`src/rtl/pipe_ctrl_pkg.sv`:
```
// pipe_ctrl_pkg: shared state encoding and constants for the pipeline stall/flush sequencer
package pipe_ctrl_pkg;
  typedef enum logic [1:0] {RUN = 2'd0, MD_BUSY = 2'd1} state_t;
  localparam logic [31:0] NOP_INSN = 32'h0000_0000;
  localparam int MD_TIMEOUT_DEFAULT = 40;
endpackage

```
`src/rtl/pipe_perf_counters.sv`:
```
// pipe_perf_counters: wrapping event counters (clock, reset, stall/flush/busy strobes in; stall_cycles/flush_count/md_cycles out)
module pipe_perf_counters #(
  parameter int CNT_W = 32
) (
  input  logic             clock,
  input  logic             reset,
  input  logic             stall,
  input  logic             flush,
  input  logic             busy,
  output logic [CNT_W-1:0] stall_cycles,
  output logic [CNT_W-1:0] flush_count,
  output logic [CNT_W-1:0] md_cycles
);
  always_ff @(posedge clock) begin
    if (reset) begin
      stall_cycles <= '0;
      flush_count  <= '0;
      md_cycles    <= '0;
    end else begin
      stall_cycles <= stall_cycles + CNT_W'(stall);
      flush_count  <= flush_count + CNT_W'(flush);
      md_cycles    <= md_cycles + CNT_W'(busy);
    end
  end
endmodule

```
`src/rtl/pipeline_stall_ctrl.sv`:
```
// pipeline_stall_ctrl: stall/flush sequencer (hazard/branch/multdiv in; latch enables, flush/bubbles, md_start/md_abort, ctrl_state, perf counters out; counters built under PIPE_PERF_CNT_EN)
module pipeline_stall_ctrl
  import pipe_ctrl_pkg::*;
#(
  parameter int MD_TIMEOUT = MD_TIMEOUT_DEFAULT,
  parameter int CNT_W      = 32
) (
  input  logic             clock,
  input  logic             reset,
  input  logic             haz_load_use,
  input  logic             branch_taken,
  input  logic             md_insn_dx,
  input  logic             md_ready,
  output logic             md_start,
  output logic             md_abort,
  output logic             pc_en,
  output logic             fd_en,
  output logic             dx_en,
  output logic             xm_en,
  output logic             mw_en,
  output logic             fd_flush,
  output logic             dx_bubble,
  output logic             xm_bubble,
  output logic [1:0]       ctrl_state,
  output logic [CNT_W-1:0] stall_cycles,
  output logic [CNT_W-1:0] flush_count,
  output logic [CNT_W-1:0] md_cycles
);
  localparam int TW = $clog2(MD_TIMEOUT + 1);
  state_t state;
  logic [TW-1:0] tmo;
  logic busy, tmo_hit, hold, br, lu;
  assign busy    = state == MD_BUSY;
  assign tmo_hit = tmo == TW'(MD_TIMEOUT);
  // still waiting on multdiv: neither a result nor the timeout this cycle
  assign hold      = busy && !md_ready && !tmo_hit;
  assign br        = !reset && !busy && branch_taken;
  assign md_start  = !reset && !busy && !branch_taken && md_insn_dx;
  assign lu        = !reset && !busy && !branch_taken && !md_insn_dx && haz_load_use;
  assign md_abort  = !reset && busy && tmo_hit && !md_ready;
  assign pc_en     = !reset && !md_start && !lu && !hold;
  assign fd_en     = pc_en;
  assign dx_en     = !reset && !md_start && !hold;
  assign xm_en     = !reset;
  assign mw_en     = !reset;
  assign fd_flush  = reset || br;
  assign dx_bubble = reset || br || lu;
  assign xm_bubble = reset || md_start || hold;
  assign ctrl_state = state;
  always_ff @(posedge clock) begin
    if (reset) begin
      state <= RUN;
      tmo   <= '0;
    end else if (md_start) begin
      state <= MD_BUSY;
      tmo   <= TW'(1);
    end else if (busy) begin
      state <= hold ? MD_BUSY : RUN;
      tmo   <= tmo + TW'(1);
    end
  end
`ifdef PIPE_PERF_CNT_EN
  pipe_perf_counters #(.CNT_W(CNT_W)) u_perf (
    .clock(clock),
    .reset(reset),
    .stall(!reset && !pc_en),
    .flush(br),
    .busy(!reset && busy),
    .stall_cycles(stall_cycles),
    .flush_count(flush_count),
    .md_cycles(md_cycles)
  );
`else
  assign stall_cycles = '0;
  assign flush_count  = '0;
  assign md_cycles    = '0;
`endif
endmodule

```
`config.mk`:
```
export PLATFORM = ihp-sg13g2
export DESIGN_NAME = pipeline_stall_ctrl
export DESIGN_NICKNAME = d
export VERILOG_FILES = /design/src/rtl/pipe_ctrl_pkg.sv /design/src/rtl/pipe_perf_counters.sv /design/src/rtl/pipeline_stall_ctrl.sv
export SDC_FILE = /design/constraint.sdc
export NUM_CORES = 1
export LEC_CHECK = 0
export BUFFER_PORTS_ARGS = -buffer_cell sg13g2_buf_4
export CAP_MARGIN = 0
export CORE_MARGIN = 25
export CORE_UTILIZATION = 39
export CTS_CLUSTER_DIAMETER = 40
export DETAILED_ROUTE_END_ITERATION = 16
export GPL_TIMING_DRIVEN = 0
export PLACE_DENSITY = 0.95
export SLEW_MARGIN = 10
export SYNTH_ARGS = -nofsm -noshare
export SYNTH_HDL_FRONTEND = slang
export SYNTH_SLANG_ARGS = --single-unit
```
`constraint.sdc`:
```
create_clock -name clock -period 2.25 [get_ports clock]
set_clock_uncertainty 0.2 [all_clocks]
set_input_delay 0.225 -clock clock [delete_from_list [all_inputs] [get_ports clock]]
set_output_delay 0.225 -clock clock [all_outputs]
set_load 0.005 [all_outputs]
```
=== Word-level counts from Yosys, hierarchy flattened ===
Cells that the tools add are included.

* Flip-flop bits (word level): 7
* Word-level logic and storage cells: 41
* Output and inout port bits: 108
* Input port bits: 6

* $add $sub $neg: 1
* Reduce and logical (&&, ||, !) cells: 30
* Equality and inequality tests: 2
* Multiplexer cells: 5

{| class="wikitable"
|+ Operators by type and width
! cell !! count
|-
| 1-bit logical AND || 15
|-
| 1-bit logical NOT || 9
|-
| 6-bit by 1-bit adder with 6-bit output, second input constant || 1
|-
| 6-bit == test, second input constant || 1
|-
| 1-bit 2-to-1 mux || 5
|-
| 1-bit logical OR || 4
|-
| 2-bit nonzero test || 1
|-
| 2-bit OR reduction || 1
|-
| 1-bit == test, second input constant || 1
|}

=== Longest topological paths before layout ===
Gate-level depths: netlist of run 1.

* Depth in word-level cells: 9
* Depth in mapped cells: 6
* Mapped depth without buffers: 3

=== Worst setup path after synthesis of run 1 ===
Ideal clock, no wire load.

* Path type: reg-to-output
* Start: register tmo[1]
* End: output pc_en
* Cell stages (with the launch flop): 5
* Arrival: 0.809 ns
* Data required time: 1.825 ns
* Path buffers: 1
* Slack: 1.016 ns
* Cells stage by stage: dfrbpq_1 nor4_2 nand3_1 a221oi_1 buf_1

* Cells in the longest elaborated chain, start to end: 5

{| class="wikitable"
|+ Ends and longest elaborated chain
! element !! line !! source
|-
| start: declaration || pipeline_stall_ctrl.sv:31 || <nowiki>logic [TW-1:0] tmo;</nowiki>
|-
| start signal: assignment || pipeline_stall_ctrl.sv:59 || <nowiki>tmo <= tmo + TW'(1);</nowiki>
|-
| 6-bit == test || pipeline_stall_ctrl.sv:34 || <nowiki>assign tmo_hit = tmo == TW'(MD_TIMEOUT);</nowiki>
|-
| 1-bit logical NOT || pipeline_stall_ctrl.sv:36 || <nowiki>assign hold = busy && !md_ready && !tmo_hit;</nowiki>
|-
| 1-bit logical AND || pipeline_stall_ctrl.sv:36 ||
|-
| 1-bit logical NOT || pipeline_stall_ctrl.sv:41 || <nowiki>assign pc_en = !reset && !md_start && !lu && !hold;</nowiki>
|-
| 1-bit logical AND || pipeline_stall_ctrl.sv:41 ||
|-
| end: declaration || pipeline_stall_ctrl.sv:16 || <nowiki>output logic pc_en,</nowiki>
|}

No other way between the ends.

=== Worst setup path after layout of run 1 ===
* Start: register state[0] (netlist: ctrl_state[0])
* End: output pc_en

* Cells in the longest elaborated chain, start to end: 9
* Elaborated cells on any way between the ends: 15
* Classes of those cells: eq/ne: 1; reduce/logical: 14

{| class="wikitable"
|+ Ends and longest elaborated chain
! element !! line !! source
|-
| start: declaration || pipeline_stall_ctrl.sv:30 || <nowiki>state_t state;</nowiki>
|-
| start signal: assignment || pipeline_stall_ctrl.sv:58 || <nowiki>state <= hold ? MD_BUSY : RUN;</nowiki>
|-
| 1-bit == test * || pipeline_stall_ctrl.sv:33 || <nowiki>assign busy = state == MD_BUSY;</nowiki>
|-
| 1-bit logical NOT || pipeline_stall_ctrl.sv:38, pipeline_stall_ctrl.sv:39 ||
|-
| 1-bit logical AND (2 in a row) || pipeline_stall_ctrl.sv:38, pipeline_stall_ctrl.sv:39 ||
|-
| 1-bit logical AND, on equally long branches || pipeline_stall_ctrl.sv:38, pipeline_stall_ctrl.sv:39 ||
|-
| 1-bit logical NOT / 1-bit logical AND (equally long branches) || pipeline_stall_ctrl.sv:41, pipeline_stall_ctrl.sv:39 ||
|-
| 1-bit logical AND / 1-bit logical NOT (equally long branches) || pipeline_stall_ctrl.sv:41 ||
|-
| 1-bit logical AND || pipeline_stall_ctrl.sv:41 ||
|-
| 1-bit logical AND * || pipeline_stall_ctrl.sv:41 ||
|}

Every way passes the cells marked *; elsewhere a longest branch is shown, timed or not.

==> impl_metrics.env, run 1 <==
export IMPL_postPlaceCellArea_um2=2500
export IMPL_yosys_area_share_simple_pct=13.0
export IMPL_cts_resized=0
export IMPL_rows=16
export IMPL_grt_usage_pct=5.75
export IMPL_ys_seq_elements=7
export IMPL_yosysTopAreaCellShare_pct=47.8
export IMPL_synth_common_cells="buf_1 (100), dfrbpq_1 (7), nor2_1 (5), o21ai_1 (5)"
export IMPL_synth_area_per_cell_um2=10.1
export IMPL_synth_xor_area_share_pct=3.82
export IMPL_crit_fanout=8
export IMPL_synth_area_um2=1520
export IMPL_crit_required_ns=1.82
export IMPL_seq_area_frac_synth_pct=22.6
export IMPL_nets=281
export IMPL_drtIter0Drc=30
export IMPL_min_path_type="input pin to register"
export IMPL_wl_metal2_um=3170
export IMPL_grt_pass1_wl_um=7390
export IMPL_first_global_vias=841
export IMPL_num_fill_cells=213
export IMPL_layoutNonFillerInstCount=274
export IMPL_ys_top_cells_by_area="buf_1 (48%), dfrbpq_1 (23%), o21ai_1 (3.0%)"
export IMPL_clock_root_buffer="buf_2"
export IMPL_vias=809
export IMPL_viasPerCell=2.95
export IMPL_slew_headroom_pct=92.2
export IMPL_ys_warnings_count=1
export IMPL_fin_crit_ns=1.64
export IMPL_htree_levels=1
export IMPL_port_buffers=16
export IMPL_route_metal4_wl_um=7
export IMPL_path_clk_slew_ns=0.05
export IMPL_synth_area_mux_share_pct=0
export IMPL_cts_setup_buffers=0
export IMPL_rr_startpoint="ctrl_state[0]"
export IMPL_min_from="reset"
export IMPL_tightestPinTransition_ns=0.195
export IMPL_clockBufferDepth=2
export IMPL_holdPathStages=2
export IMPL_fp_dieH_um=112
export IMPL_criticalPathCategory="register to output pin"
export IMPL_dp_hpwl_um=5050
export IMPL_cpPeakStageDelay_ns=0.21
export IMPL_p_leak_nw=85.4
export IMPL_place_congestion=0.577
export IMPL_taps=0
export IMPL_boundaryPins=114
export IMPL_drive_gt1_share_pct=8.39
export IMPL_synth_comb_area_leader="buffers and inverters"
export IMPL_route_detailed_drc=0
export IMPL_start_util_pct=40.6
export IMPL_synth_compound_area_share_pct=8.24
export IMPL_drv_fanout=0
export IMPL_path_cells="buf_8, buf_1, nor2_1, a21o_1, buf_2, a221oi_1, buf_1, buf_4"
export IMPL_grt_ovfl_total=0
export IMPL_ir_worst_vdd_uv=593
export IMPL_area_delta_synth_final_pct=66.7
export IMPL_core_um2=3740
export IMPL_diodes=0
export IMPL_hold_path_end="tmo[0]"
export IMPL_hold_violations=0
export IMPL_cellPowerDensity_nw_per_um2=133
export IMPL_grt_max_degree=9
export IMPL_drtPass1Iterations=3
export IMPL_fin_area_um2=2530
export IMPL_worstPathArrival_ns=1.22
export IMPL_synth_largest_area_cell="buf_1"
export IMPL_drt_wl_total_um=5300
export IMPL_wl_per_cell_um=19.4
export IMPL_yosys_most_used_dff="dfrbpq_1"
export IMPL_synth_cell_types=24
export IMPL_antenna_found_initial=0
export IMPL_fp_dieW_um=112
export IMPL_wl_metal3_um=2130
export IMPL_outcome="complete, no violations"
export IMPL_syn_inst=151
export IMPL_setup_viol=0
export IMPL_setup_tns_ns=0
export IMPL_drv_cap=0
export IMPL_crit_reg2reg_capture="tmo[5]"
export IMPL_postRouteAntennaNets=0
export IMPL_dp_cells=270
export IMPL_dieArea_um2=12600
export IMPL_reg2reg_slack_ns=1.05
export IMPL_numCtsBuffers=3
export IMPL_max_freq_mhz=609
export IMPL_top_layer="Metal4"
export IMPL_clock_latency_ns=0.15
export IMPL_crit_top_cell="buf_1"
export IMPL_fin_crit_sh_pct=72.9
export IMPL_cts_tree="done"
export IMPL_cts_sinks=7
export IMPL_reg2regPathDepth=5
export IMPL_total_power_w=0.000337
export IMPL_cp_slowest_cell="dfrbpq_1"
export IMPL_postCtsHoldBufs=0
export IMPL_rsz0062_at_grt="no"
export IMPL_finalMaxSlewViolations=0
export IMPL_crit_path_end_kind="output pin"
export IMPL_yosysMostFrequentCell="buf_1"
export IMPL_start_kind="register"
[metrics by stage]
| stage | util [%] | setup WS (ns) | hold WS (ns) |
|---|---|---|---|
| floorplan | - | 1.02 | 0.0960 |
| global placement | 66.5 | 0.885 | 0.115 |
| detailed placement | 66.7 | 0.779 | 0.136 |
| CTS | 67.6 | 0.596 | 0.0260 |
| global route | 67.6 | 0.458 | 0.0187 |
| finish | 67.6 | 0.609 | 0.0273 |
[power breakdown]
| part | switching (W) | internal (W) |
|---|---|---|
| logic | 0.0000544 | 0.0000493 |
| clock network | 0.0000293 | 0.0000277 |
| registers | 0.00000349 | 0.000172 |
| total | 0.0000872 | 0.000249 |
[cell type report]
class | count | area (um^2) | area share (%)
Inverter | 4 | 21.8 | 0.860
Buffer | 102 | 758 | 30.0
Clock inverter | 1 | 5.44 | 0.215
Tie cell | 104 | 755 | 29.8
Sequential cell | 7 | 343 | 13.5
Multi-Input combinational cell | 36 | 381 | 15.1
Timing Repair Buffer | 17 | 240 | 9.46
Clock buffer | 3 | 27.2 | 1.08
[registers in the layout (all words and copies together) (netlist names)]
| signal | cells |
|---|---|
| tmo | 6 |
| ctrl_state | 1 |
[per-layer routing]
| metal | global-route usage (%) | up-vias |
|---|---|---|
| Metal3 | 8.46 | 2 |
| Metal4 | 0 | 0 |
| Metal1 | - | 519 |
| Metal5 | 0 | - |
| Metal2 | 15.4 | 288 |
[placed cells by master, fill, tap and decap left out, drive strengths merged]
cell type  netlist  layout
buf            102     122
tielo            1      97
dfrbpq           7       7
tiehi            1       7
inv              4       5
nor2             5       5
o21ai            5       5
nand2            4       4
a21o             3       3
a21oi            3       3
nand3            2       2
nor2b            2       2
xnor2            2       2
xor2             2       2
nor4             1       1
nor3             1       1
a221oi           1       1
nand4            1       1
and4             1       1
nand3b           1       1
and3             1       1
or3              1       1
[worst max-delay path, delay by kind of cell, from the launching register on]
family | cells | cell delay [ns]
buffers and inverters | 5 | 0.53
flip-flops | 1 | 0.21
AO/OA/AOI/OAI | 2 | 0.25
AND/OR/NAND/NOR | 1 | 0.07
[kinds of logic (layout without fill, tap and decap cells)]
logic type,count (synthesis),in the layout
AOI/OAI and AO/OA,12,12
xor gates and xnor gates,4,4
buffers and inverters,106,127
DFF,7,7
other,2,104
and+or+nand+nor,20,20
[worst max-delay path by stage]
stage                        startpoint     to  slack, ns  cells after the start
after detailed placement  ctrl_state[0]  pc_en       0.78                      8
after CTS                 ctrl_state[0]  pc_en       0.60                      8
final                     ctrl_state[0]  pc_en       0.61                      8
after global routing      ctrl_state[0]  pc_en       0.46                      8
after global placement           tmo[1]  pc_en       0.89                      5
after floorplan                  tmo[1]  pc_en       1.02                      4
Note: power is estimated with default switching activity, not from simulation.
==> run 2: changes to the inputs <==
--- a/config.mk
+++ b/config.mk
@@ -5,14 +5,15 @@
 export SDC_FILE = /design/constraint.sdc
 export NUM_CORES = 1
 export LEC_CHECK = 0
+export ABC_AREA = 1
 export BUFFER_PORTS_ARGS = -buffer_cell sg13g2_buf_4
 export CAP_MARGIN = 0
 export CORE_MARGIN = 25
-export CORE_UTILIZATION = 39
+export CORE_UTILIZATION = 33
 export CTS_CLUSTER_DIAMETER = 40
 export DETAILED_ROUTE_END_ITERATION = 16
 export GPL_TIMING_DRIVEN = 0
-export PLACE_DENSITY = 0.95
+export PLACE_DENSITY = 0.88
 export SLEW_MARGIN = 10
 export SYNTH_ARGS = -nofsm -noshare
 export SYNTH_HDL_FRONTEND = slang
==> constraint.sdc (replaced) <==
create_clock -name clock -period 1.35 [get_ports clock]
set_clock_uncertainty 0.2 [all_clocks]
set_input_delay 0.135 -clock clock [delete_from_list [all_inputs] [get_ports clock]]
set_output_delay 0.135 -clock clock [all_outputs]
set_load 0.005 [all_outputs]
==> impl_metrics.env, run 2 <==
export IMPL_clockBufferDepth=2
export IMPL_viasPerCell=3.14
export IMPL_fp_dieH_um=118
export IMPL_postRouteAntennaNets=0
export IMPL_seq_area_um2=348
export IMPL_yosysMostFrequentCell="buf_1"
export IMPL_fin_crit_sh_pct=95.0
export IMPL_postPlaceCellArea_um2=2490
export IMPL_numCtsBuffers=3
export IMPL_multiInputGateArea_um2=368
export IMPL_reg2reg_slack_ns=0.08
export IMPL_synth_cell_types=20
export IMPL_ys_top_cells_by_area="buf_1 (48%), dfrbpq_1 (23%), nor2_1 (3.8%)"
export IMPL_hold_violations=0
export IMPL_grt_max_degree=8
export IMPL_taps=0
export IMPL_antenna_found_initial=0
export IMPL_tightestPinTransition_ns=0.136
export IMPL_layout_commonest_cell="buf_1"
export IMPL_largest_register_ffs=6
export IMPL_min_path_type="input pin to register"
export IMPL_reg2regPathDepth=11
export IMPL_fp_dieW_um=118
export IMPL_grt_pass1_wl_um=7270
export IMPL_ys_warnings_count=1
export IMPL_boundaryPins=114
export IMPL_criticalPathCategory="register to output pin"
export IMPL_ys_seq_elements=7
export IMPL_synth_common_cells="buf_1 (100), inv_1 (10), nor2_1 (8), dfrbpq_1 (7), nand2_1 (7)"
export IMPL_start_util_pct=35.1
export IMPL_synth_area_um2=1520
export IMPL_final_cell_mix="buf_1 (109), tielo (97), buf_4 (16)"
export IMPL_setup_tns_ns=0
export IMPL_clock_latency_ns=0.15
export IMPL_worstPathArrival_ns=0.95
export IMPL_rr_startpoint="tmo[3]"
export IMPL_finalMaxSlewViolations=0
export IMPL_dp_slack_ns=0.200
export IMPL_grt_usage_pct=5.16
export IMPL_diodes=0
export IMPL_port_buffers=16
export IMPL_drive_gt1_share_pct=11.6
export IMPL_drt_wl_total_um=5440
export IMPL_clock_root_buffer="buf_2"
export IMPL_path_cells="inv_1, nor2_2, nand3_1, buf_1, nor4_1, buf_4"
export IMPL_fin_crit_ns=1.28
export IMPL_outcome="complete, no violations"
export IMPL_max_freq_mhz=779
export IMPL_wl_per_cell_um=18.6
export IMPL_cpPeakStageDelay_ns=0.20
export IMPL_p_leak_nw=118
export IMPL_place_congestion=0.578
export IMPL_route_detailed_drc=0
export IMPL_top_register="tmo"
export IMPL_fin_ws_ns=0.0669
export IMPL_cellPowerDensity_nw_per_um2=216
export IMPL_nets=299
export IMPL_yosysTopAreaCellShare_pct=47.8
export IMPL_seq_area_frac_synth_pct=22.6
export IMPL_yosys_most_used_dff="dfrbpq_1"
export IMPL_syn_inst=160
export IMPL_vias=918
export IMPL_cp_slowest_cell="dfrbpq_2"
export IMPL_core_um2=4320
export IMPL_drtIter0Drc=91
export IMPL_htree_levels=1
export IMPL_crit_path_end_kind="output pin"
export IMPL_dp_hpwl_um=4940
export IMPL_slew_headroom_pct=94.6
export IMPL_fin_area_um2=2620
export IMPL_cts_tree="done"
export IMPL_num_fill_cells=246
export IMPL_dp_cells=278
export IMPL_cts_sinks=7
export IMPL_crit_reg2reg_capture="ctrl_state[0]"
export IMPL_drv_fanout=0
export IMPL_crit_fanout=3
export IMPL_setup_viol=0
export IMPL_synth_largest_area_cell="buf_1"
export IMPL_layoutNonFillerInstCount=292
export IMPL_min_from="reset"
export IMPL_rows=17
export IMPL_dieArea_um2=13900
export IMPL_holdPathStages=4
export IMPL_hold_path_end="tmo[4]"
export IMPL_synth_area_per_cell_um2=9.48
export IMPL_first_global_vias=888
export IMPL_ir_worst_vdd_uv=828
export IMPL_start_kind="register"
export IMPL_drtPass1Iterations=4
export IMPL_drv_cap=0
export IMPL_grt_ovfl_total=0
export IMPL_path_clk_slew_ns=0.04
export IMPL_crit_required_ns=1.01
export IMPL_area_delta_synth_final_pct=72.5
==> run 2: changes by cell type after synthesis, sizes merged, moves of 2 or more <==
cell,previous run,this run
a21o,3,0
buf,102,100
inv,4,12
nand2,4,10
nand3,2,4
nor2,5,9
nor3,1,3
o21ai,5,3
xor2,2,0
==> run 2: worst max-delay path, delay by kind of cell, from the launching register on <==
family | cells | cell delay, ns
simple gates | 3 | 0.31
buf+inv | 3 | 0.29
flops | 1 | 0.20
==> run 2: report_power, final <==
part | switching [W] | internal, W
Clock | 0.0000466 | 0.0000460
Combinational | 0.0000943 | 0.0000822
Sequential | 0.00000545 | 0.000290
Total | 0.000146 | 0.000418
==> run 2: final cells by class <==
type / instances / share of cell area, %
multi-input cells: 39 / 14.1
clock inverters: 1 / 0.208
repair buffers: 27 / 12.3
tie cells: 104 / 28.8
inverters: 12 / 2.77
clock buffers: 3 / 1.04
plain buffers: 99 / 27.5
flip-flops and latches: 7 / 13.3
==> run 2: kinds of logic (layout without fill, tap and decap cells) <==
family,count (synthesis),in the layout,synth area share [%]
buffers and inverters,112,142,52.6
flip-flops,7,7,22.6
AO/OA/AOI/OAI,7,7,4.19
AND/OR/NAND/NOR,31,31,18.7
XOR/XNOR,1,1,0.957
other,2,104,0.957
==> run 2: worst max path at each step <==
stage,cells after the start,endpoint,from,slack (ns)
after detailed placement,8,pc_en,ctrl_state[0],0.20
final,6,md_abort,tmo[3],0.07
after floorplan,7,pc_en,ctrl_state[0],0.35
after global placement,8,pc_en,ctrl_state[0],0.21
after global routing,6,md_abort,tmo[3],-0.05
after CTS,8,pc_en,ctrl_state[0],0.01
==> run 2: metrics by stage <==
step / hold slack [ns] / util, % / power [W]
after global placement: 0.101 / 57.6 / 0.000440
final: 0.0291 / 60.6 / 0.000564
after CTS: 0.0231 / 58.8 / 0.000535
after detailed placement: 0.111 / 57.6 / 0.000441
after global routing: 0.0218 / 60.6 / 0.000611
after floorplan: 0.0162 / - / 0.000403
==> run 2: routing by layer <==
| layer | wire, um | share of wire (%) | global-route usage [%] |
|---|---|---|---|
| Metal2 | 3020 | 55 | 13.2 |
| Metal3 | 2270 | 42 | 8.02 |
| Metal4 | 149 | 2.7 | 0 |
| Metal5 | 0 | 0 | 0 |
==> run 2: what timing repair did <==
| item | in CTS | in global routing |
|---|---|---|
| endpoints found under the setup margin | 0 | 3 |
| resized for setup | 0 | 5 |
| setup buffers | 0 | 10 |
| hold endpoints to repair | 2 | 0 |
| hold buffers | 1 | 0 |
==> run 3: changes to the inputs <==
--- a/config.mk
+++ b/config.mk
@@ -10,9 +10,12 @@
 export CAP_MARGIN = 0
 export CORE_MARGIN = 25
 export CORE_UTILIZATION = 33
+export CTS_BUF_LIST = sg13g2_buf_8
 export CTS_CLUSTER_DIAMETER = 40
+export CTS_CLUSTER_SIZE = 7
 export DETAILED_ROUTE_END_ITERATION = 16
 export GPL_TIMING_DRIVEN = 0
+export HOLD_SLACK_MARGIN = 0.03
 export PLACE_DENSITY = 0.88
 export SLEW_MARGIN = 10
 export SYNTH_ARGS = -nofsm -noshare
==> impl_metrics.env, run 3 (same netlist as run 2, synthesis figures left out) <==
export IMPL_cpPeakStageDelay_ns=0.19
export IMPL_grt_max_degree=8
export IMPL_port_buffers=16
export IMPL_start_kind="register"
export IMPL_path_delay_family="simple AND/OR/NAND/NOR gates"
export IMPL_top_register="tmo"
export IMPL_total_power_w=0.000693
export IMPL_drv_cap=0
export IMPL_grt_pass1_wl_um=7310
export IMPL_crit_path_end_kind="output pin"
export IMPL_crit_fanout=3
export IMPL_wl_metal3_um=2260
export IMPL_cts_tree="done"
export IMPL_numCtsBuffers=3
export IMPL_grt_ovfl_total=0
export IMPL_antenna_found_initial=0
export IMPL_clock_root_buffer="buf_8"
export IMPL_drtPass1Iterations=4
export IMPL_start_util_pct=35.1
export IMPL_layout_commonest_cell="buf_1"
export IMPL_route_metal4_wl_um=25
export IMPL_criticalPathCategory="register to output pin"
export IMPL_core_um2=4320
export IMPL_setup_viol=0
export IMPL_htree_levels=1
export IMPL_fp_dieH_um=118
export IMPL_final_cell_mix="buf_1 (101), tielo (97), buf_4 (16)"
export IMPL_grt_usage_pct=5.19
export IMPL_cp_slowest_cell="dfrbpq_1"
export IMPL_clock_latency_ns=0.12
export IMPL_drtIter0Drc=71
export IMPL_path_buf_inv=3
export IMPL_p_leak_nw=121
export IMPL_first_global_vias=893
export IMPL_dieArea_um2=13900
export IMPL_clockBufferDepth=2
export IMPL_worst_path_stages=8
export IMPL_reg2reg_slack_ns=0.37
export IMPL_dp_hpwl_um=4940
export IMPL_place_congestion=0.578
export IMPL_whs_ns=0.0464
export IMPL_vias=865
export IMPL_fp_dieW_um=118
export IMPL_drv_fanout=0
export IMPL_holdPathStages=4
export IMPL_area_delta_synth_final_pct=71.1
export IMPL_wl_metal2_um=2920
export IMPL_wl_per_cell_um=18.3
export IMPL_rows=17
export IMPL_tightestPinTransition_ns=0.136
export IMPL_route_detailed_drc=0
export IMPL_boundaryPins=114
export IMPL_largest_register_ffs=6
export IMPL_slew_headroom_pct=94.6
export IMPL_fin_crit_sh_pct=91.0
export IMPL_taps=0
export IMPL_drt_wl_total_um=5210
export IMPL_outcome="complete, no violations"
export IMPL_max_freq_mhz=814
export IMPL_hold_violations=0
export IMPL_viasPerCell=3.05
export IMPL_finalMaxSlewViolations=0
export IMPL_path_cells="inv_1, nor2_1, nand3_1, nand2_2, nand2_2, nor2b_2, buf_1, buf_4"
export IMPL_postRouteAntennaNets=0
export IMPL_crit_top_cell="nand2_2"
export IMPL_reg2regPathDepth=5
export IMPL_ir_worst_vdd_uv=3440
export IMPL_cellPowerDensity_nw_per_um2=267
export IMPL_crit_required_ns=1.01
export IMPL_worstPathArrival_ns=0.89
export IMPL_drive_gt1_share_pct=10.9
export IMPL_cts_sinks=7
export IMPL_diodes=0
export IMPL_num_fill_cells=244
export IMPL_fin_crit_ns=1.23
export IMPL_nets=291
export IMPL_path_clk_slew_ns=0.02
export IMPL_min_path_type="input pin to register"
==> run 3: per-stage QoR <==
step                setup TNS, ns  worst slack (ns)  cell area [um^2]  std cells  utilization (%)
global placement                0             0.208              2490        278             57.6
finish                          0             0.122              2590        284             60.1
global route             -0.00292          -0.00292              2590        284             60.1
floorplan                       0             0.347              2260        262                -
detailed placement              0             0.200              2490        278             57.6
CTS                             0            0.0566              2580        283             59.8
==> run 3: worst register-to-register path: stages (launching register included) <==
cell	delay (ns)
dfrbpq_1	0.22
nand2_2	0.07
nor2b_2	0.10
nand3_1	0.12
nand2_1	0.05
nor2b_2	0.09
==> run 3: area by class of cell <==
type / instances / area (um^2) / share of cell area (%)
timing repair buffer: 18 / 256 / 9.86
sequential: 7 / 345 / 13.3
tie: 104 / 755 / 29.1
clock buffer: 3 / 70.8 / 2.73
buffer: 100 / 726 / 28.0
inverter: 12 / 72.6 / 2.80
multi-input combinational: 39 / 365 / 14.1
clock inverter: 1 / 5.44 / 0.210
==> run 3: worst paths after layout <==
kind             from             to
max reg2reg    tmo[0]         tmo[5]
min          md_ready  ctrl_state[0]
min reg2reg    tmo[1]         tmo[1]
max            tmo[3]          pc_en
==> run 3: where the power goes <==
group	internal [W]	switching [W]
clock	0.000165	0.0000608
combinational	0.0000795	0.0000911
sequential	0.000290	0.00000607
==> run 3: routing by layer <==
metal   vias to the layer above  GRT usage [%]  share of wire [%]
Metal1                      535              -                  -
Metal2                      324           13.3                 56
Metal3                        6           8.10                 43
Metal4                        0              0               0.48
Metal5                        -              0                  0
==> run 3: what timing repair did <==
item | CTS | global route
hold endpoints to repair | 2 | 0
setup buffers | 0 | 1
setup endpoints to repair | 0 | 1
hold buffers | 1 | 0
resized for setup | 0 | 2
